This run uses the IHP SG13G2 PDK with a modified .lib file. The gates' delay, capacitance and power values were changed, so the results differ from those of the original IHP SG13G2. The other PDK files (.lef, .gds, wire RC) are unchanged.

## src/rtl/lsu_pkg.sv

```systemverilog
// Shared encodings for the load/store unit: access sizes and FSM states.
package lsu_pkg;

    localparam logic [1:0] SZ_B = 2'b00;
    localparam logic [1:0] SZ_H = 2'b01;
    localparam logic [1:0] SZ_W = 2'b10;

    typedef enum logic [2:0] {
        ST_IDLE = 3'd0,
        ST_RD   = 3'd1,
        ST_CAP  = 3'd2,
        ST_WR   = 3'd3,
        ST_DONE = 3'd4
    } state_e;

    // Size code 2'b11 behaves as a full word.
    function automatic logic is_word(input logic [1:0] size);
        return size[1];
    endfunction

endpackage

```

## src/rtl/lsu_lane_align.sv

```systemverilog
// Lane extraction/extension for loads and lane merge for sub-word stores.
// Purely combinational; BIG_ENDIAN selects which bit lanes byte 0 occupies.
module lsu_lane_align
    import lsu_pkg::*;
#(
    parameter int BIG_ENDIAN = 0
) (
    input  logic [31:0] i_word,
    input  logic [31:0] i_wdata,
    input  logic [1:0]  i_offset,
    input  logic [1:0]  i_size,
    input  logic        i_signed,
    output logic [31:0] o_load,
    output logic [31:0] o_merged
);

    logic [1:0]  w_lane;
    logic [4:0]  w_shift;
    logic [31:0] w_mask;
    logic [31:0] w_shifted;

    // Pick the bit lane, shift it down for loads, and build the merge mask for stores.
    always_comb begin
        w_lane    = 2'b00;
        w_shift   = 5'd0;
        w_mask    = 32'hFFFF_FFFF;
        w_shifted = i_word;
        o_load    = i_word;
        if (is_word(i_size)) begin
            w_lane = 2'b00;
        end else if (i_size == SZ_B) begin
            w_lane = (BIG_ENDIAN != 0) ? ~i_offset : i_offset;
        end else begin
            w_lane = (BIG_ENDIAN != 0) ? {~i_offset[1], 1'b0} : {i_offset[1], 1'b0};
        end
        w_shift   = {w_lane, 3'b000};
        w_shifted = i_word >> w_shift;
        if (is_word(i_size)) begin
            w_mask = 32'hFFFF_FFFF;
            o_load = i_word;
        end else if (i_size == SZ_B) begin
            w_mask = 32'h0000_00FF << w_shift;
            o_load = {{24{i_signed & w_shifted[7]}}, w_shifted[7:0]};
        end else begin
            w_mask = 32'h0000_FFFF << w_shift;
            o_load = {{16{i_signed & w_shifted[15]}}, w_shifted[15:0]};
        end
        o_merged = (i_word & ~w_mask) | ((i_wdata << w_shift) & w_mask);
    end

endmodule

```

## src/rtl/load_store_unit.sv

```systemverilog
// Byte-addressed load/store front end for a word-addressed Memory.
// Sub-word stores are read-modify-write; one request in flight at a time.
// Optional macro LSU_MISALIGN_CHECK_EN: misaligned half/word requests complete
// immediately with resp_err=1 and no Memory traffic. Without it, misaligned
// low address bits are dropped and the access is performed aligned.
//
// state   | meaning
// IDLE    | waiting for a request, req_ready high
// RD      | mem_read strobe for load or RMW read
// CAP     | mem_rdata valid: extract load lane or merge store lane
// WR      | mem_write strobe with merged/full word
// DONE    | resp_valid pulse
module load_store_unit
    import lsu_pkg::*;
#(
    parameter int ADDR_W     = 32,
    parameter int BIG_ENDIAN = 0
) (
    input  logic              clk,
    input  logic              rst,
    input  logic              req_valid,
    output logic              req_ready,
    input  logic              req_write,
    input  logic [1:0]        req_size,
    input  logic              req_signed,
    input  logic [ADDR_W-1:0] req_addr,
    input  logic [31:0]       req_wdata,
    output logic              resp_valid,
    output logic [31:0]       resp_rdata,
    output logic              resp_err,
    output logic [ADDR_W-1:0] mem_addr,
    output logic [31:0]       mem_wdata,
    output logic              mem_read,
    output logic              mem_write,
    input  logic [31:0]       mem_rdata
);

    state_e              r_state;
    logic                r_write;
    logic                r_signed;
    logic [1:0]          r_size;
    logic [1:0]          r_off;
    logic [31:0]         r_wdata;
    logic [ADDR_W-1:0]   r_word_idx;
    logic [31:0]         r_mem_wdata;
    logic [31:0]         r_rdata;
    logic                r_err;

    logic                w_misalign;
    logic [1:0]          w_off;
    logic [31:0]         w_load;
    logic [31:0]         w_merged;

    // Lane offset with the bits that do not matter for the access size cleared,
    // plus misalignment detection when the check is built in.
    always_comb begin
        if (req_size == SZ_B) begin
            w_off = req_addr[1:0];
        end else if (req_size == SZ_H) begin
            w_off = {req_addr[1], 1'b0};
        end else begin
            w_off = 2'b00;
        end
`ifdef LSU_MISALIGN_CHECK_EN
        w_misalign = ((req_size == SZ_H) && req_addr[0]) ||
                     (is_word(req_size) && (req_addr[1:0] != 2'b00));
`else
        w_misalign = 1'b0;
`endif
    end

    lsu_lane_align #(
        .BIG_ENDIAN (BIG_ENDIAN)
    ) u_align (
        .i_word   (mem_rdata),
        .i_wdata  (r_wdata),
        .i_offset (r_off),
        .i_size   (r_size),
        .i_signed (r_signed),
        .o_load   (w_load),
        .o_merged (w_merged)
    );

    // Request sequencing FSM with registered datapath outputs.
    always_ff @(posedge clk or posedge rst) begin
        if (rst) begin
            r_state     <= ST_IDLE;
            r_write     <= 1'b0;
            r_signed    <= 1'b0;
            r_size      <= SZ_B;
            r_off       <= 2'b00;
            r_wdata     <= 32'd0;
            r_word_idx  <= '0;
            r_mem_wdata <= 32'd0;
            r_rdata     <= 32'd0;
            r_err       <= 1'b0;
        end else begin
            case (r_state)
                ST_IDLE: begin
                    if (req_valid) begin
                        r_write    <= req_write;
                        r_signed   <= req_signed;
                        r_size     <= req_size;
                        r_off      <= w_off;
                        r_wdata    <= req_wdata;
                        r_word_idx <= {2'b00, req_addr[ADDR_W-1:2]};
                        r_rdata    <= 32'd0;
                        r_err      <= w_misalign;
                        if (w_misalign) begin
                            r_state <= ST_DONE;
                        end else if (req_write && is_word(req_size)) begin
                            r_mem_wdata <= req_wdata;
                            r_state     <= ST_WR;
                        end else begin
                            r_state <= ST_RD;
                        end
                    end
                end
                ST_RD: begin
                    r_state <= ST_CAP;
                end
                ST_CAP: begin
                    if (r_write) begin
                        r_mem_wdata <= w_merged;
                        r_state     <= ST_WR;
                    end else begin
                        r_rdata <= w_load;
                        r_state <= ST_DONE;
                    end
                end
                ST_WR: begin
                    r_state <= ST_DONE;
                end
                ST_DONE: begin
                    r_state <= ST_IDLE;
                end
                default: begin
                    r_state <= ST_IDLE;
                end
            endcase
        end
    end

    // Strobes and handshakes decode from state so reset drops them at once.
    assign req_ready  = (r_state == ST_IDLE);
    assign mem_read   = (r_state == ST_RD);
    assign mem_write  = (r_state == ST_WR);
    assign resp_valid = (r_state == ST_DONE);
    assign mem_addr   = r_word_idx;
    assign mem_wdata  = r_mem_wdata;
    assign resp_rdata = r_rdata;
`ifdef LSU_MISALIGN_CHECK_EN
    assign resp_err   = r_err;
`else
    assign resp_err   = 1'b0;
`endif

endmodule

```

## config.mk

```make
export PLATFORM = ihp-sg13g2
export DESIGN_NAME = load_store_unit
export DESIGN_NICKNAME = d
export VERILOG_FILES = /design/src/rtl/lsu_pkg.sv /design/src/rtl/lsu_lane_align.sv /design/src/rtl/load_store_unit.sv
export SDC_FILE = /design/constraint.sdc
export NUM_CORES = 1
export LEC_CHECK = 0
export BUFFER_PORTS_ARGS = -buffer_cell sg13g2_buf_4
export CAP_MARGIN = 20
export CORE_MARGIN = 25
export CORE_UTILIZATION = 30
export DETAILED_ROUTE_END_ITERATION = 16
export GPL_TIMING_DRIVEN = 0
export LIB_FILES = /design/modified/sg13g2_stdcell_typ_1p20V_25C.lib
export SETUP_SLACK_MARGIN = 0.3
export SLEW_MARGIN = 20
export SYNTH_ARGS = -nofsm -noshare
export SYNTH_HDL_FRONTEND = slang
export SYNTH_HIERARCHICAL = 1
export SYNTH_SLANG_ARGS = --single-unit
```

## constraint.sdc

```tcl
create_clock -name clk -period 2.92 [get_ports clk]
set_clock_uncertainty 0.15 [all_clocks]
set_input_delay 0.584 -clock clk [delete_from_list [all_inputs] [get_ports clk]]
set_output_delay 0.584 -clock clk [all_outputs]
set_load 0.03 [all_outputs]
```

## ihp-sg13g2_excerpts/config.mk

```make
# Some lines of ihp-sg13g2/config.mk
# The design's config.mk overrides what is set with ?=.
export DONT_USE_CELLS += \
sg13g2_lgcp_1 \
sg13g2_sighold \
sg13g2_slgcp_1 \
sg13g2_dfrbp_2
export IO_PLACER_V ?= Metal2
export IO_PLACER_H ?= Metal3
export CORE_MARGIN ?= 17.5
export PLACE_DENSITY ?= 0.65
export MIN_ROUTING_LAYER    ?= Metal2
export MAX_ROUTING_LAYER    ?= Metal5
```

## ihp-sg13g2_excerpts/tech.lef

```lef
# Some lines of ihp-sg13g2/lef/sg13g2_tech.lef
LAYER Metal2
  TYPE ROUTING ;
  DIRECTION VERTICAL ;
  PITCH 0.48 ;
  WIDTH 0.20 ;
END Metal2
LAYER Metal3
  TYPE ROUTING ;
  DIRECTION HORIZONTAL ;
  PITCH 0.42 ;
  WIDTH 0.20 ;
END Metal3
LAYER Metal4
  TYPE ROUTING ;
  DIRECTION VERTICAL ;
  PITCH 0.48 ;
  WIDTH 0.20 ;
END Metal4
LAYER Metal5
  TYPE ROUTING ;
  DIRECTION HORIZONTAL ;
  PITCH 0.42 ;
  WIDTH 0.20 ;
END Metal5
# Some lines of ihp-sg13g2/lef/sg13g2_stdcell.lef
SITE CoreSite
  CLASS CORE ;
  SIZE 0.48 BY 3.78 ;
END CoreSite
```

## ihp-sg13g2_excerpts/setRC.tcl

```tcl
# Some lines of ihp-sg13g2/setRC.tcl
# kohm/um and pF/um, for estimates until the routed wires are extracted.
set_layer_rc -layer Metal2 -resistance 2.53519E-03 -capacitance 1.69121E-04
set_layer_rc -layer Metal3 -resistance 1.54329E-03 -capacitance 1.82832E-04
set_layer_rc -layer Metal4 -resistance 6.31424E-04 -capacitance 1.66454E-04
set_layer_rc -layer Metal5 -resistance 6.84051E-04 -capacitance 8.57431E-05
set_wire_rc -signal -resistance 2.07259E-03 -capacitance 1.73072E-04
set_wire_rc -clock -resistance 2.48603E-03 -capacitance 1.44812E-04
```

## ihp-sg13g2_excerpts/modified/cells.lib

```liberty
/* modified .lib: these are not the original PDK's values */
/* An excerpt, not the whole library; the values are the modified ones that the flow read. It holds,
   for a selection of cell families, the type with the most total area after synthesis of the first
   run. It also covers part of the worst setup path after synthesis of the first run. Some of that
   path's arcs have their delay table, with only the index points near the path's slews and loads.
   Of an arc's conditions, only those that set its delay on the path are kept. Further tables are
   examples, with their first few index points only. Everything else is left out. */
/* /design/modified/sg13g2_stdcell_typ_1p20V_25C.lib (modified) */
library (sg13g2_stdcell_typ_1p20V_25C) {
  delay_model : table_lookup;
  capacitive_load_unit (1,pf);
  leakage_power_unit : "1pW";
  time_unit : "1ns";
  voltage_unit : "1V";
  input_threshold_pct_fall : 50;
  input_threshold_pct_rise : 50;
  nom_voltage : 1.2;
  output_threshold_pct_fall : 50;
  output_threshold_pct_rise : 50;
  slew_lower_threshold_pct_fall : 20;
  slew_lower_threshold_pct_rise : 20;
  slew_upper_threshold_pct_fall : 80;
  slew_upper_threshold_pct_rise : 80;
  power_lut_template (POWER_7x7ds1) {
    variable_1 : input_transition_time;
    variable_2 : total_output_net_capacitance;
  }
  lu_table_template (TIMING_DELAY_7x7ds1) {
    variable_1 : input_net_transition;
    variable_2 : total_output_net_capacitance;
  }
  power_lut_template (passive_POWER_7x1ds1) {
    variable_1 : input_transition_time;
  }
  cell (sg13g2_a21o_1) {
    area : 12.7008;
    pin (X) {
      direction : "output";
      function : "((A1*A2)+B1)";
      timing () {
        related_pin : "B1";
        timing_sense : positive_unate;
        timing_type : combinational;
        when : "(A1 * !A2)";
        cell_rise (TIMING_DELAY_7x7ds1) {
          index_1 ("0.0186, 0.0966");
          index_2 ("0.001, 0.0234, 0.039");
          values ( \
            "0.0354389, 0.0798519, 0.108844", \
            "0.0582556, 0.103714, 0.132797" \
          );
        }
      }
    }
    pin (A1) {
      direction : "input";
      capacitance : 0.00285346;
    }
    pin (A2) {
      direction : "input";
      capacitance : 0.00294771;
    }
    pin (B1) {
      direction : "input";
      capacitance : 0.00276321;
    }
  }
  cell (sg13g2_a221oi_1) {
    area : 14.5152;
    cell_leakage_power : 314.133;
    pin (Y) {
      direction : "output";
      function : "!((A1*A2)+(B1*B2)+C1)";
      internal_power () {
        related_pin : "C1";
        rise_power (POWER_7x7ds1) {
          index_1 ("0.0186, 0.0966");
          index_2 ("0.001, 0.0234");
          values ( \
            "0.0024282, 0.0026318", \
            "0.00233485, 0.00247608" \
          );
        }
      }
    }
    pin (A1) {
      direction : "input";
      capacitance : 0.00311488;
    }
    pin (A2) {
      direction : "input";
      capacitance : 0.00315259;
    }
    pin (B1) {
      direction : "input";
      capacitance : 0.00307076;
    }
    pin (B2) {
      direction : "input";
      capacitance : 0.00317162;
    }
    pin (C1) {
      direction : "input";
      capacitance : 0.0029987;
    }
  }
  cell (sg13g2_and3_1) {
    area : 12.7008;
    cell_leakage_power : 258.125;
    pin (X) {
      direction : "output";
      function : "(A*B*C)";
      timing () {
        related_pin : "A";
        timing_sense : positive_unate;
        timing_type : combinational;
        cell_rise (TIMING_DELAY_7x7ds1) {
          index_1 ("0.0186, 0.0966");
          index_2 ("0.001, 0.0234");
          values ( \
            "0.108779, 0.200265", \
            "0.147257, 0.23936" \
          );
        }
      }
    }
    pin (A) {
      direction : "input";
      capacitance : 0.00291608;
    }
    pin (B) {
      direction : "input";
      capacitance : 0.00289157;
    }
    pin (C) {
      direction : "input";
      capacitance : 0.00290085;
    }
  }
  cell (sg13g2_buf_16) {
    area : 45.36;
    cell_leakage_power : 3449.62;
    pin (X) {
      direction : "output";
      function : "A";
      timing () {
        related_pin : "A";
        timing_sense : positive_unate;
        timing_type : combinational;
        cell_fall (TIMING_DELAY_7x7ds1) {
          index_1 ("0.0186, 0.0966, 0.174");
          index_2 ("0.001, 0.3744");
          values ( \
            "0.0517608, 0.106239", \
            "0.0821287, 0.137668", \
            "0.102292, 0.159506" \
          );
        }
      }
    }
    pin (A) {
      direction : "input";
      capacitance : 0.0173909;
    }
  }
  cell (sg13g2_dfrbpq_1) {
    area : 48.9888;
    cell_leakage_power : 622.83;
    pin (Q) {
      direction : "output";
      function : "IQ";
      timing () {
        related_pin : "CLK";
        timing_sense : non_unate;
        timing_type : rising_edge;
        cell_rise (TIMING_DELAY_7x7ds1) {
          index_1 ("0.0186, 0.0966");
          index_2 ("0.001, 0.0234");
          values ( \
            "0.12036, 0.170598", \
            "0.14929, 0.199971" \
          );
        }
      }
    }
    pin (CLK) {
      direction : "input";
      capacitance : 0.00354519;
      internal_power () {
        rise_power (passive_POWER_7x1ds1) {
          index_1 ("0.0186, 0.0966, 0.174");
          values ( \
            "0.0058548, 0.00565007, 0.00566406" \
          );
        }
      }
    }
    pin (D) {
      direction : "input";
      capacitance : 0.00181711;
    }
    pin (RESET_B) {
      direction : "input";
      capacitance : 0.00651092;
    }
    ff (IQ,IQN) {
      clear : "RESET_B'";
      clocked_on : "CLK";
      next_state : "D";
    }
  }
  cell (sg13g2_inv_1) {
    area : 5.4432;
    cell_leakage_power : 71.8236;
    pin (Y) {
      direction : "output";
      function : "!(A)";
      timing () {
        related_pin : "A";
        timing_sense : negative_unate;
        timing_type : combinational;
        cell_fall (TIMING_DELAY_7x7ds1) {
          index_1 ("0.0186, 0.0966, 0.174");
          index_2 ("0.001, 0.0234");
          values ( \
            "0.0155094, 0.0562756", \
            "0.0309537, 0.091923", \
            "0.0393173, 0.118478" \
          );
        }
      }
    }
    pin (A) {
      direction : "input";
      capacitance : 0.00306817;
    }
  }
  cell (sg13g2_mux2_1) {
    area : 18.144;
    cell_leakage_power : 320.241;
    pin (X) {
      direction : "output";
      function : "(!S*A0)+(S*A1)";
      timing () {
        related_pin : "A0";
        timing_sense : positive_unate;
        timing_type : combinational;
        cell_rise (TIMING_DELAY_7x7ds1) {
          index_1 ("0.0186, 0.0966, 0.174");
          index_2 ("0.001, 0.0234");
          values ( \
            "0.0552114, 0.104564", \
            "0.0800298, 0.129615", \
            "0.0969185, 0.147128" \
          );
        }
      }
      internal_power () {
        related_pin : "S";
        rise_power (POWER_7x7ds1) {
          index_1 ("0.0186, 0.0966, 0.174");
          index_2 ("0.001, 0.0234");
          values ( \
            "0.00644451, 0.00671473", \
            "0.00637966, 0.00663618", \
            "0.0063575, 0.00656376" \
          );
        }
      }
    }
    pin (A0) {
      direction : "input";
      capacitance : 0.00347569;
    }
    pin (A1) {
      direction : "input";
      capacitance : 0.00360576;
    }
    pin (S) {
      direction : "input";
      capacitance : 0.00631289;
    }
  }
  cell (sg13g2_nand2_1) {
    area : 7.2576;
    cell_leakage_power : 92.62;
    pin (Y) {
      direction : "output";
      function : "!(A*B)";
    }
    pin (A) {
      direction : "input";
      capacitance : 0.00372285;
    }
    pin (B) {
      direction : "input";
      capacitance : 0.00384177;
    }
  }
  cell (sg13g2_nand3_1) {
    area : 9.072;
    pin (Y) {
      direction : "output";
      function : "!(A*B*C)";
      timing () {
        related_pin : "B";
        timing_sense : negative_unate;
        timing_type : combinational;
        cell_rise (TIMING_DELAY_7x7ds1) {
          index_1 ("0.0186, 0.0966");
          index_2 ("0.001, 0.0234");
          values ( \
            "0.0212668, 0.0670286", \
            "0.0410738, 0.0982246" \
          );
        }
      }
    }
    pin (A) {
      direction : "input";
      capacitance : 0.0037149;
    }
    pin (B) {
      direction : "input";
      capacitance : 0.00388224;
    }
    pin (C) {
      direction : "input";
      capacitance : 0.00384313;
    }
  }
  cell (sg13g2_nor3_1) {
    area : 9.072;
    cell_leakage_power : 201.578;
    pin (Y) {
      direction : "output";
      function : "!(A+B+C)";
    }
    pin (A) {
      direction : "input";
      capacitance : 0.00331208;
    }
    pin (B) {
      direction : "input";
      capacitance : 0.00332449;
    }
    pin (C) {
      direction : "input";
      capacitance : 0.00318864;
    }
  }
  cell (sg13g2_nor4_1) {
    area : 10.8864;
    pin (Y) {
      direction : "output";
      function : "!(A+B+C+D)";
      timing () {
        related_pin : "C";
        timing_sense : negative_unate;
        timing_type : combinational;
        cell_rise (TIMING_DELAY_7x7ds1) {
          index_1 ("0.0186, 0.0966");
          index_2 ("0.001, 0.0234");
          values ( \
            "0.0917735, 0.342675", \
            "0.114272, 0.366964" \
          );
        }
      }
    }
    pin (A) {
      direction : "input";
      capacitance : 0.00328543;
    }
    pin (B) {
      direction : "input";
      capacitance : 0.0033033;
    }
    pin (C) {
      direction : "input";
      capacitance : 0.00326956;
    }
    pin (D) {
      direction : "input";
      capacitance : 0.00311585;
    }
  }
  cell (sg13g2_o21ai_1) {
    area : 9.072;
    cell_leakage_power : 263.411;
    pin (Y) {
      direction : "output";
      function : "!((A1+A2)*B1)";
      timing () {
        related_pin : "A1";
        timing_sense : negative_unate;
        timing_type : combinational;
        cell_rise (TIMING_DELAY_7x7ds1) {
          index_1 ("0.0186, 0.0966, 0.174");
          index_2 ("0.001, 0.0234, 0.039");
          values ( \
            "0.0608258, 0.203501, 0.301195", \
            "0.086767, 0.232989, 0.330942", \
            "0.103634, 0.258226, 0.356537" \
          );
        }
      }
    }
    pin (A1) {
      direction : "input";
      capacitance : 0.00445045;
    }
    pin (A2) {
      direction : "input";
      capacitance : 0.00440959;
    }
    pin (B1) {
      direction : "input";
      capacitance : 0.00423671;
    }
  }
  cell (sg13g2_or4_1) {
    area : 14.5152;
    cell_leakage_power : 170.029;
    pin (X) {
      direction : "output";
      function : "(A+B+C+D)";
      timing () {
        related_pin : "D";
        timing_sense : positive_unate;
        timing_type : combinational;
        cell_fall (TIMING_DELAY_7x7ds1) {
          index_1 ("0.0186, 0.0966");
          index_2 ("0.001, 0.0234, 0.039");
          values ( \
            "0.104131, 0.168305, 0.199308", \
            "0.123266, 0.187702, 0.218424" \
          );
        }
      }
    }
    pin (A) {
      direction : "input";
      capacitance : 0.00323481;
    }
    pin (B) {
      direction : "input";
      capacitance : 0.00312144;
    }
    pin (C) {
      direction : "input";
      capacitance : 0.00308049;
    }
    pin (D) {
      direction : "input";
      capacitance : 0.00297786;
    }
  }
  cell (sg13g2_tielo) {
    area : 7.2576;
    cell_leakage_power : 79.2518;
    pin (L_LO) {
      direction : "output";
      function : "0";
    }
  }
}
```

# results with the modified .lib
======== Cells and area after synthesis of the first run, for the excerpt's cell types ========
instances and area
  library cell      number  area (um2)
  dfrbpq_1          135     6613.5
  mux2_1            127     2304.3
  a221oi_1          34      493.5
  a21o_1            32      406.4
  and3_1            32      406.4
  buf_16            8       362.9
  nor3_1            35      317.5
  nand2_1           38      275.8
  o21ai_1           28      254.0
  nand3_1           18      163.3
  inv_1             13      70.8
  or4_1             1       14.5
  nor4_1            1       10.9
  tielo             1       7.3
  other types (18)  184     1799.8
  all cells         687     13500.8

======== Cell delays on the worst setup path before layout of the first run ========
Ideal clock, no wire load.
launch
  kind .................................... input -> register
  input arrival ........................... 0.5840 ns
arc by arc
  library cell  arc      edge in and out  input slew (ns)  output load (pF)  cell delay (ns)  output arrival (ns)
  inv_1         A to Y   rise to fall     0.0000           0.0111            0.0281           0.6121
  nor4_1        C to Y   fall to rise     0.0283           0.0031            0.1179           0.7300
  a221oi_1      C1 to Y  rise to fall     0.1105           0.0070            0.0491           0.7791
  or4_1         D to X   fall to fall     0.0587           0.0086            0.1358           0.9148
  buf_8         A to X   fall to fall     0.0443           0.0396            0.0730           0.9878
  buf_16        A to X   fall to fall     0.0255           0.0375            0.0598           1.0476
  nand3_1       B to Y   fall to rise     0.0190           0.0029            0.0253           1.0728
  and3_1        A to X   rise to rise     0.0256           0.0028            0.1197           1.1925
  a21o_1        B1 to X  rise to rise     0.0396           0.0018            0.0432           1.2357
end of the path
  arrival time ............................ 1.2357 ns
  data required time ...................... 2.6816 ns
  slack ................................... 1.4459 ns

# results with the modified .lib
==> results of run 1 <==
==> sequential cells by signal, summed over array words and instances (netlist names), 2 cells and up <==
| name | flops |
|---|---|
| resp_rdata | 32 |
| r_wdata | 32 |
| mem_wdata | 32 |
| r_off | 2 |
| r_size | 2 |
| mem_addr | 30 |
| r_state | 3 |
==> logic make-up (layout without fill, tap and decap cells) <==
logic type | Yosys count | after routing | share of synthesized area [%]
simple gates | 192 | 192 | 13.0
compound gates | 145 | 145 | 12.1
flops | 135 | 135 | 49.0
mux | 131 | 131 | 17.8
buf+inv | 83 | 418 | 8.08
other cells | 1 | 3 | 0.0538
==> where the power goes <==
part	internal [mW]	switching [mW]
registers	1.94	0.412
logic	1.32	2.18
clock network	1.04	0.763
==> stage by stage <==
step / cell area (sq um) / instances / util, %
CTS: 18600 / 1024 / 42.3
finish: 18600 / 1024 / 42.3
floorplan: 13500 / 689 / -
global route: 18600 / 1024 / 42.3
global placement: 16400 / 889 / 37.3
detailed placement: 17000 / 968 / 38.6
==> final timing paths <==
path                                         endpoint  slack [ns]  cells past startpoint
setup / recovery               r_wdata[3]$_DFFE_PP0P_        1.08                      8
hold / removal             resp_rdata[16]$_DFFE_PP0P_        0.08                      1
setup reg to reg               r_wdata[3]$_DFFE_PP0P_        1.08                      8
hold reg to reg            resp_rdata[16]$_DFFE_PP0P_        0.08                      1
max in group asynchronous    mem_addr[25]$_DFFE_PP0P_        1.33                      6
min in group asynchronous      r_wdata[5]$_DFFE_PP0P_        0.51                      3
==> cell type report <==
cell class	instances	share of cell area [%]
multi-input cells	468	31.1
repair buffers	279	18.7
tie cells	3	0.117
inverters	13	0.390
plain buffers	70	5.48
flip-flops and latches	135	35.6
clock buffers	56	8.63
==> metal layers <==
metal,GRT usage (%),routed length [um]
Metal4,0.232,1370
Metal5,0,10
Metal3,13.5,19900
Metal2,17.4,19200
==> cell usage in the layout, fill, tap and decap left out, drive strengths merged <==
cell type  count
nor4           1
o21ai         28
mux4           1
a22oi          3
inv           13
nand3         18
dfrbpq       135
nand2b         4
nor3          36
and2          18
mux2         130
a21o          32
buf          405
and3          32
nand2         38
nor2b          6
tielo          3
nor2          38
or4            1
a221oi        34
a21oi         48
==> reports/metrics.yaml, run 1 <==
timing:
  fin_ws_ns: 1.08
  grt_setup_unrepaired: "no"
  tightest_slew_ns: 0.435
  setup_viol: 0
  fin_crit_ns: 1.84
  final.setup.tns_ns: 0
  finalCritPeriodShare_pct: 62.9
  hold_viol_final: 0
  slew_violations: 0
  fmax_mhz: 544
  relSlewSlack_pct: 82.7
  drv_fanout: 1
  fin_hold_ws_ns: 0.0754
layout:
  multi_input_area_sq_mm: 0.00579
  n_fill_cell: 2655
  final_nets: 1122
  antennaDiodeCount: 0
  register_area_sq_mm: 0.00661
  drive_gt1_share_pct: 29.9
  syn2layout_area_growth_pct: 37.8
floorplan:
  die-height_um: 262
  chipWidth_um: 262
  die_area_sq_mm: 0.0687
  core_sq_mm: 0.0440
  initial_core_util_pct: 30.7
  pin_count: 204
  n_tap_cell: 0
  rows: 55
synth:
  synth_area_leaders: "dfrbpq_1 (49%), mux2_1 (17%), a221oi_1 (3.7%)"
  yosys.cell_count.top_type: "dfrbpq_1"
  yosys_warnings: 4
  ys_types: 32
  synth.cell_area_sq_mm: 0.0135
  ys_seq_area_share_pct: 49.0
  yosys.area.top_type: "dfrbpq_1"
  ys_ff_latch: 135
  synthTopCellsByCount: "dfrbpq_1 (135), mux2_1 (127), a21oi_1 (47), nand2_1 (38)"
  ys.flop_type: "dfrbpq_1"
  synth_top_area_share_pct: 49.0
  avgSynthCellArea_sq_um: 19.7
  synthCells: 687
outcome:
  violations: "fanout limit"
  status: "complete, but fails checks"
cts:
  cts_resized: 0
  numCtsBuffers: 49
  cts_setup_buffers: 0
  clk_pin_slew_worst_paths_ns: 0.02
  root_buffer: "buf_8"
  cts_sinks: 135
  clk_path_buf_depth: 3
  tritoncts: "built"
  ctsHoldBuffers: 0
  clock_latency_ns: 0.30
  htreeDepth: 5
critical_path:
  crit_path_cell_trace: "buf_16, nor3_2, and2_2, buf_16, buf_1, buf_16, buf_1, mux2_1"
  endpoint_kind: "flop"
  worst-path-buf-inv: 5
  critical_path.top_delay_family: "buffers and inverters"
  path_max_fanout: 8
  reg2reg_from: "r_state[0]$_DFFE_PP0P_"
  crit_slowest_cell: "buf_1"
  worst_ep_required_time_ns: 2.98
  max_stage_delay_ns: 0.34
  crit_path_start_kind: "flop"
  critical_path_arrival_ns: 1.89
  path_class: "reg -> reg"
  critPathLaunch: "r_state[0]$_DFFE_PP0P_"
  cp_common_cell: "buf_16"
route:
  num_vias: 6624
  drc_errors: 0
  first_pass_iters: 5
  drt-vias-per-instance: 6.47
  dr.first_iter.drc_count: 403
  antenna_left: 0
  wl_per_cell_um: 39.5
  wirelength_um: 40500
global_route:
  grt-ovfl-total: 0
  grt_pass1_wl_um: 57300
  grt_max_degree: 17
  track_usage_pct: 7.70
  first_global_vias: 6979
  antenna_found_initial: 0
place:
  place_congestion: 0.566
  dp_hpwl_um: 33900
  io_buffer_count: 200
  pre_cts_slack_ns: 0.921
flow_run:
  maxCapViolCount: 0
worst_hold_path:
  hold_start: "resp_rdata[16]$_DFFE_PP0P_"
  hp-class: "reg -> reg"
pwr:
  total_power_mw: 7.65
  p_leak_nw: 2570
  peakVddDrop_uv: 9740
  power_density_mw_per_mm2: 411
No activity file was read; power rests on OpenSTA's default activity.
==> inputs of run 2 (changes only) <==
clock period = 1.5 ns   (was 2.92 ns; I/O delays follow)
# results with the modified .lib
==> run 2 against run 1 <==
Register-to-register slack lost 0.96 ns. The flow still finishes with violations (fanout limit). Clock power is 93% higher. Via count grew 7.9%. Highest routed layer unchanged. Critical path depth up 2. Setup slack worse by 0.96 ns. Cell area increased by 15%. Cell count up 11%. Die area stayed put. Combinational power rose by 130%. Count of clock-buffer cells in the layout unchanged. Hold slack worse by 0.063 ns. First-iteration DRC count up 17%.
==> reports/metrics.yaml, run 2 (synthesis gave the netlist of run 1 again) <==
route:
  wirelength_um: 43300
  drt-vias-per-instance: 6.27
  wl_per_cell_um: 38.0
  first_pass_iters: 4
  dr.first_iter.drc_count: 470
  drc_errors: 0
  antenna_left: 0
  num_vias: 7145
pwr:
  power_switching_mw: 7.06
  p_clk_share_pct: 21.7
  power_density_mw_per_mm2: 753
  switching_share_pct: 43.8
  combPwrFrac_pct: 49.8
  p_leak_nw: 2500
  p_int_mw: 9.04
  peakVddDrop_uv: 31600
  pwr-share-seq_pct: 28.5
place:
  placed_area_sq_mm: 0.0170
  io_buffer_count: 200
  dp_hpwl_um: 34000
  pre_cts_slack_ns: -0.379
  post-place-cells: 971
  place_congestion: 0.575
layout:
  fin_cells: 1140
  final_cell_area_sq_mm: 0.0214
  final_common_cell: "buf_4"
  final_nets: 1238
  drive_gt1_share_pct: 36.2
  antennaDiodeCount: 0
  final_cell_mix: "buf_4 (215), dfrbpq_1 (130), mux2_1 (127)"
  syn2layout_area_growth_pct: 58.4
cts:
  cts_sinks: 135
  htreeDepth: 5
  clock_latency_ns: 0.30
  root_buffer: "buf_8"
  numCtsBuffers: 49
  tritoncts: "built"
  clk_path_buf_depth: 3
  clk_pin_slew_worst_paths_ns: 0.02
timing:
  grt_setup_unrepaired: "yes"
  setup_viol: 0
  hold_viol_final: 0
  final.setup.tns_ns: 0
  fin_ws_ns: 0.124
  fin_hold_ws_ns: 0.0124
  fin_crit_ns: 1.38
  finalCritPeriodShare_pct: 91.7
  relSlewSlack_pct: 90.5
  drv_fanout: 1
  fmax_mhz: 727
  slew_violations: 0
  tightest_slew_ns: 0.238
global_route:
  first_global_vias: 7679
  track_usage_pct: 8.22
  antenna_found_initial: 0
  grt-ovfl-total: 0
  grt_max_degree: 17
  grt_pass1_wl_um: 61900
flow_run:
  maxCapViolCount: 0
critical_path:
  endpoint_kind: "flop"
  path_max_fanout: 8
  critical_path_arrival_ns: 1.43
  path_class: "reg -> reg"
  crit_path_start_kind: "flop"
  worst_ep_required_time_ns: 1.56
floorplan:
  pin_count: 204
  core_sq_mm: 0.0440
  rows: 55
  chipWidth_um: 262
  n_tap_cell: 0
  initial_core_util_pct: 30.7
  die-height_um: 262
  die_area_sq_mm: 0.0687
outcome:
  violations: "fanout limit"
  status: "complete, but fails checks"
worst_hold_path:
  hp-class: "in -> reg"
-- run 2: changes by cell type in the layout (fill, tap and decap cells not counted), sizes merged --
| cell | previous run | this run |
|---|---|---|
| dlygate4sd3 | 0 | 65 |
| buf | 405 | 456 |
-- run 2: per-stage QoR --
| step | power, mW | util, % |
|---|---|---|
| 5_1_grt | 17.0 | 48.6 |
| 6_report | 16.1 | 48.6 |
| 3_3_place_gp | 11.1 | 37.3 |
| 2_1_floorplan | 8.75 | - |
| 3_5_place_dp | 11.4 | 38.7 |
| 4_1_cts | 15.8 | 47.6 |
-- run 2: final timing paths --
| check | from | to | slack (ns) | cells after the start |
|---|---|---|---|---|
| worst max-delay path | r_off[0]$_DFFE_PP0P_ | resp_rdata[13]$_DFFE_PP0P_ | 0.12 | 10 |
| worst min-delay path | req_wdata[9] | r_wdata[9]$_DFFE_PP0P_ | 0.01 | 2 |
| worst max register to register | r_off[0]$_DFFE_PP0P_ | resp_rdata[13]$_DFFE_PP0P_ | 0.12 | 10 |
| worst min register to register | resp_rdata[15]$_DFFE_PP0P_ | resp_rdata[15]$_DFFE_PP0P_ | 0.08 | 1 |
| max in group asynchronous | rst | resp_rdata[13]$_DFFE_PP0P_ | 0.34 | 8 |
| min in group asynchronous | rst | mem_wdata[3]$_DFFE_PP0P_ | 0.27 | 4 |
-- run 2: layout make-up --
class | count | area (sq um)
Sequential cell | 135 | 6620
Buffer | 70 | 1220
Fill cell | 2445 | 22600
Tie cell | 3 | 21.8
Inverter | 13 | 81.6
Multi-Input combinational cell | 468 | 6070
Clock buffer | 56 | 1610
Timing Repair Buffer | 395 | 5760
-- run 2: power groups by stage --
stage | clock network, mW | registers, mW | logic [mW]
6_report | 3.49 | 4.59 | 8.02
4_1_cts | 3.51 | 4.59 | 7.66
3_5_place_dp | 0 | 4.59 | 6.83
5_1_grt | 3.70 | 4.73 | 8.59
2_1_floorplan | 0 | 5.26 | 3.49
3_3_place_gp | 0 | 4.56 | 6.51
-- run 2: per-layer routing --
metal	wire length (um)	share of wire [%]	global-route usage, %	vias up
Metal1	-	-	-	3491
Metal2	21900	51	19.8	3416
Metal3	20100	46	13.6	234
Metal4	1330	3.1	0.0439	4
Metal5	8	0.018	0	-
-- run 2: repair_timing --
item / in CTS / in global routing
hold buffers: 62 / 3
hold endpoints to repair: 62 / 3
gates resized for setup: 146 / 39
setup buffers: 37 / 11
pin swaps: 35 / 24
setup endpoints to repair: 149 / 114
-- run 2: critical path, stage by stage, from the launching register on --
cell      delay [ns]
dfrbpq_2        0.14
nor2b_2         0.16
mux2_1          0.15
a221oi_1        0.12
nand3_1         0.10
buf_8           0.09
buf_16          0.06
buf_16          0.06
o21ai_1         0.04
and3_1          0.17
a21o_1          0.05
==> inputs of run 3 (changes only) <==
MAX_ROUTING_LAYER = Metal4   (was not set)
# results with the modified .lib
==> run 3 against run 2 <==
Clock power about the same. The flow still finishes with violations (fanout limit). Sequential share of layout area about the same. Highest routed layer is now Metal4. Count of clock-buffer cells in the layout unchanged. First-iteration DRC count increased by 16%. Core utilization decreased by 0.074 points. Largest cell class unchanged. Sequential power about the same. Largest power group unchanged.
==> reports/metrics.yaml, run 3 (synthesis gave the netlist of run 1 again) <==
pwr:
  power_density_mw_per_mm2: 754
  peakVddDrop_uv: 14800
  p_leak_nw: 2500
  total_power_mw: 16.1
critical_path:
  worst_ep_required_time_ns: 1.56
  path_max_fanout: 4
  worst_r2r_path_depth: 12
  reg2reg_from: "r_off[0]$_DFFE_PP0P_"
  crit_path_start_kind: "flop"
  critical_path_arrival_ns: 1.43
  endpoint_kind: "flop"
  rrSetupSlack_ns: 0.12
  path_class: "reg -> reg"
  reg2reg_to: "resp_rdata[7]$_DFFE_PP0P_"
timing:
  drv_fanout: 1
  relSlewSlack_pct: 90.3
  slew_violations: 0
  tightest_slew_ns: 0.242
  fmax_mhz: 727
  fin_crit_ns: 1.38
  grt_setup_unrepaired: "yes"
  hold_viol_final: 0
  finalCritPeriodShare_pct: 91.7
  setup_viol: 0
  final.setup.tns_ns: 0
floorplan:
  die-height_um: 262
  rows: 55
  initial_core_util_pct: 30.7
  die_area_sq_mm: 0.0687
  pin_count: 204
  core_sq_mm: 0.0440
  chipWidth_um: 262
  n_tap_cell: 0
route:
  wirelength_um: 43300
  drt-vias-per-instance: 6.28
  wl_per_cell_um: 38.0
  first_pass_iters: 5
  num_vias: 7144
  dr.first_iter.drc_count: 544
  antenna_left: 0
  drc_errors: 0
global_route:
  grt_max_degree: 17
  grt-ovfl-total: 0
  track_usage_pct: 11.4
  grt_pass1_wl_um: 62000
  antenna_found_initial: 0
  first_global_vias: 7722
cts:
  tritoncts: "built"
  numCtsBuffers: 49
  clock_latency_ns: 0.30
  cts_sinks: 135
  clk_path_buf_depth: 3
  root_buffer: "buf_8"
  htreeDepth: 5
  clk_pin_slew_worst_paths_ns: 0.02
place:
  dp_hpwl_um: 34000
  place_congestion: 0.720
  io_buffer_count: 200
layout:
  syn2layout_area_growth_pct: 58.1
  drive_gt1_share_pct: 36.4
  antennaDiodeCount: 0
  final_nets: 1236
  final_cell_mix: "buf_4 (219), dfrbpq_1 (130), mux2_1 (127)"
  n_fill_cell: 2443
  final_common_cell: "buf_4"
worst_hold_path:
  whs_endpoint: "r_wdata[31]$_DFFE_PP0P_"
  hp-class: "in -> reg"
  hold_start: "req_wdata[31]"
  hold_path_depth: 2
outcome:
  status: "complete, but fails checks"
  violations: "fanout limit"
flow_run:
  maxCapViolCount: 0
## run 3: cell count changes in the layout (fill, tap and decap cells not counted), moves of 2 or more
cell     change
buf_2        -3
buf_4        +4
a21oi_1      -2
a21oi_2      +2
## run 3: worst max-delay path by stage
| stage | startpoint | endpoint | slack (ns) |
|---|---|---|---|
| finish | r_off[0]$_DFFE_PP0P_ | resp_rdata[7]$_DFFE_PP0P_ | 0.12 |
| global route | r_off[0]$_DFFE_PP0P_ | resp_rdata[7]$_DFFE_PP0P_ | 0.07 |
| CTS | r_off[0]$_DFFE_PP0P_ | resp_rdata[8]$_DFFE_PP0P_ | 0.14 |
| detailed placement | r_state[2]$_DFFE_PP0P_ | r_wdata[29]$_DFFE_PP0P_ | -0.38 |
| global placement | rst | resp_rdata[18]$_DFFE_PP0P_ | -0.02 |
| floorplan | r_state[2]$_DFFE_PP0P_ | mem_addr[0]$_DFFE_PP0P_ | 0.29 |
## run 3: power breakdown
group | switching, mW | internal [mW]
Clock | 1.47 | 2.03
Sequential | 0.820 | 3.78
Combinational | 4.78 | 3.22
Total | 7.07 | 9.02
## run 3: final cells by class
| type | count | area, sq um | share of cell area [%] |
|---|---|---|---|
| Clock buffer | 56 | 1610 | 7.52 |
| Tie cell | 3 | 21.8 | 0.102 |
| Sequential cell | 135 | 6620 | 31.0 |
| Inverter | 13 | 81.6 | 0.382 |
| Timing Repair Buffer | 393 | 5730 | 26.8 |
| Multi-Input combinational cell | 468 | 6090 | 28.5 |
| Buffer | 70 | 1200 | 5.62 |
## run 3: through the flow
step / utilization [%] / worst slack, ns / hold WS [ns] / cells / instance area [sq um]
5_1_grt: 48.5 / 0.0738 / 0.00412 / 1138 / 21300
6_report: 48.5 / 0.124 / 0.0132 / 1138 / 21300
3_5_place_dp: 38.7 / -0.379 / 0.0733 / 971 / 17000
4_1_cts: 47.6 / 0.137 / 0.00103 / 1126 / 20900
2_1_floorplan: - / 0.287 / 0.0749 / 689 / 13500
3_3_place_gp: 37.3 / -0.0158 / 0.0706 / 889 / 16400
## run 3: repair_timing
action / in CTS / in global routing
endpoints found under the hold margin: 62 / 3
hold buffers: 62 / 3
gates resized for setup: 146 / 38
setup buffers: 37 / 9
pin swaps: 35 / 28
endpoints found under the setup margin: 149 / 122
## run 3: critical path, stage by stage, from the launching register on
cell and delay [ns]:
dfrbpq_2 0.14, nor2b_2 0.15, mux2_1 0.15, a221oi_1 0.13
buf_1 0.08, buf_1 0.05, buf_1 0.05, buf_1 0.05
buf_1 0.05, buf_1 0.05, buf_1 0.05, and3_1 0.14
a21o_1 0.05
## run 3: layer usage
| layer | part of all wire, % | wire [um] | vias up | GRT usage, % |
|---|---|---|---|---|
| Metal1 | - | - | 3482 | - |
| Metal2 | 51 | 21900 | 3451 | 19.7 |
| Metal3 | 47 | 20200 | 211 | 13.6 |
| Metal4 | 2.8 | 1200 | 0 | 0.144 |
| Metal5 | 0 | 0 | - | - |
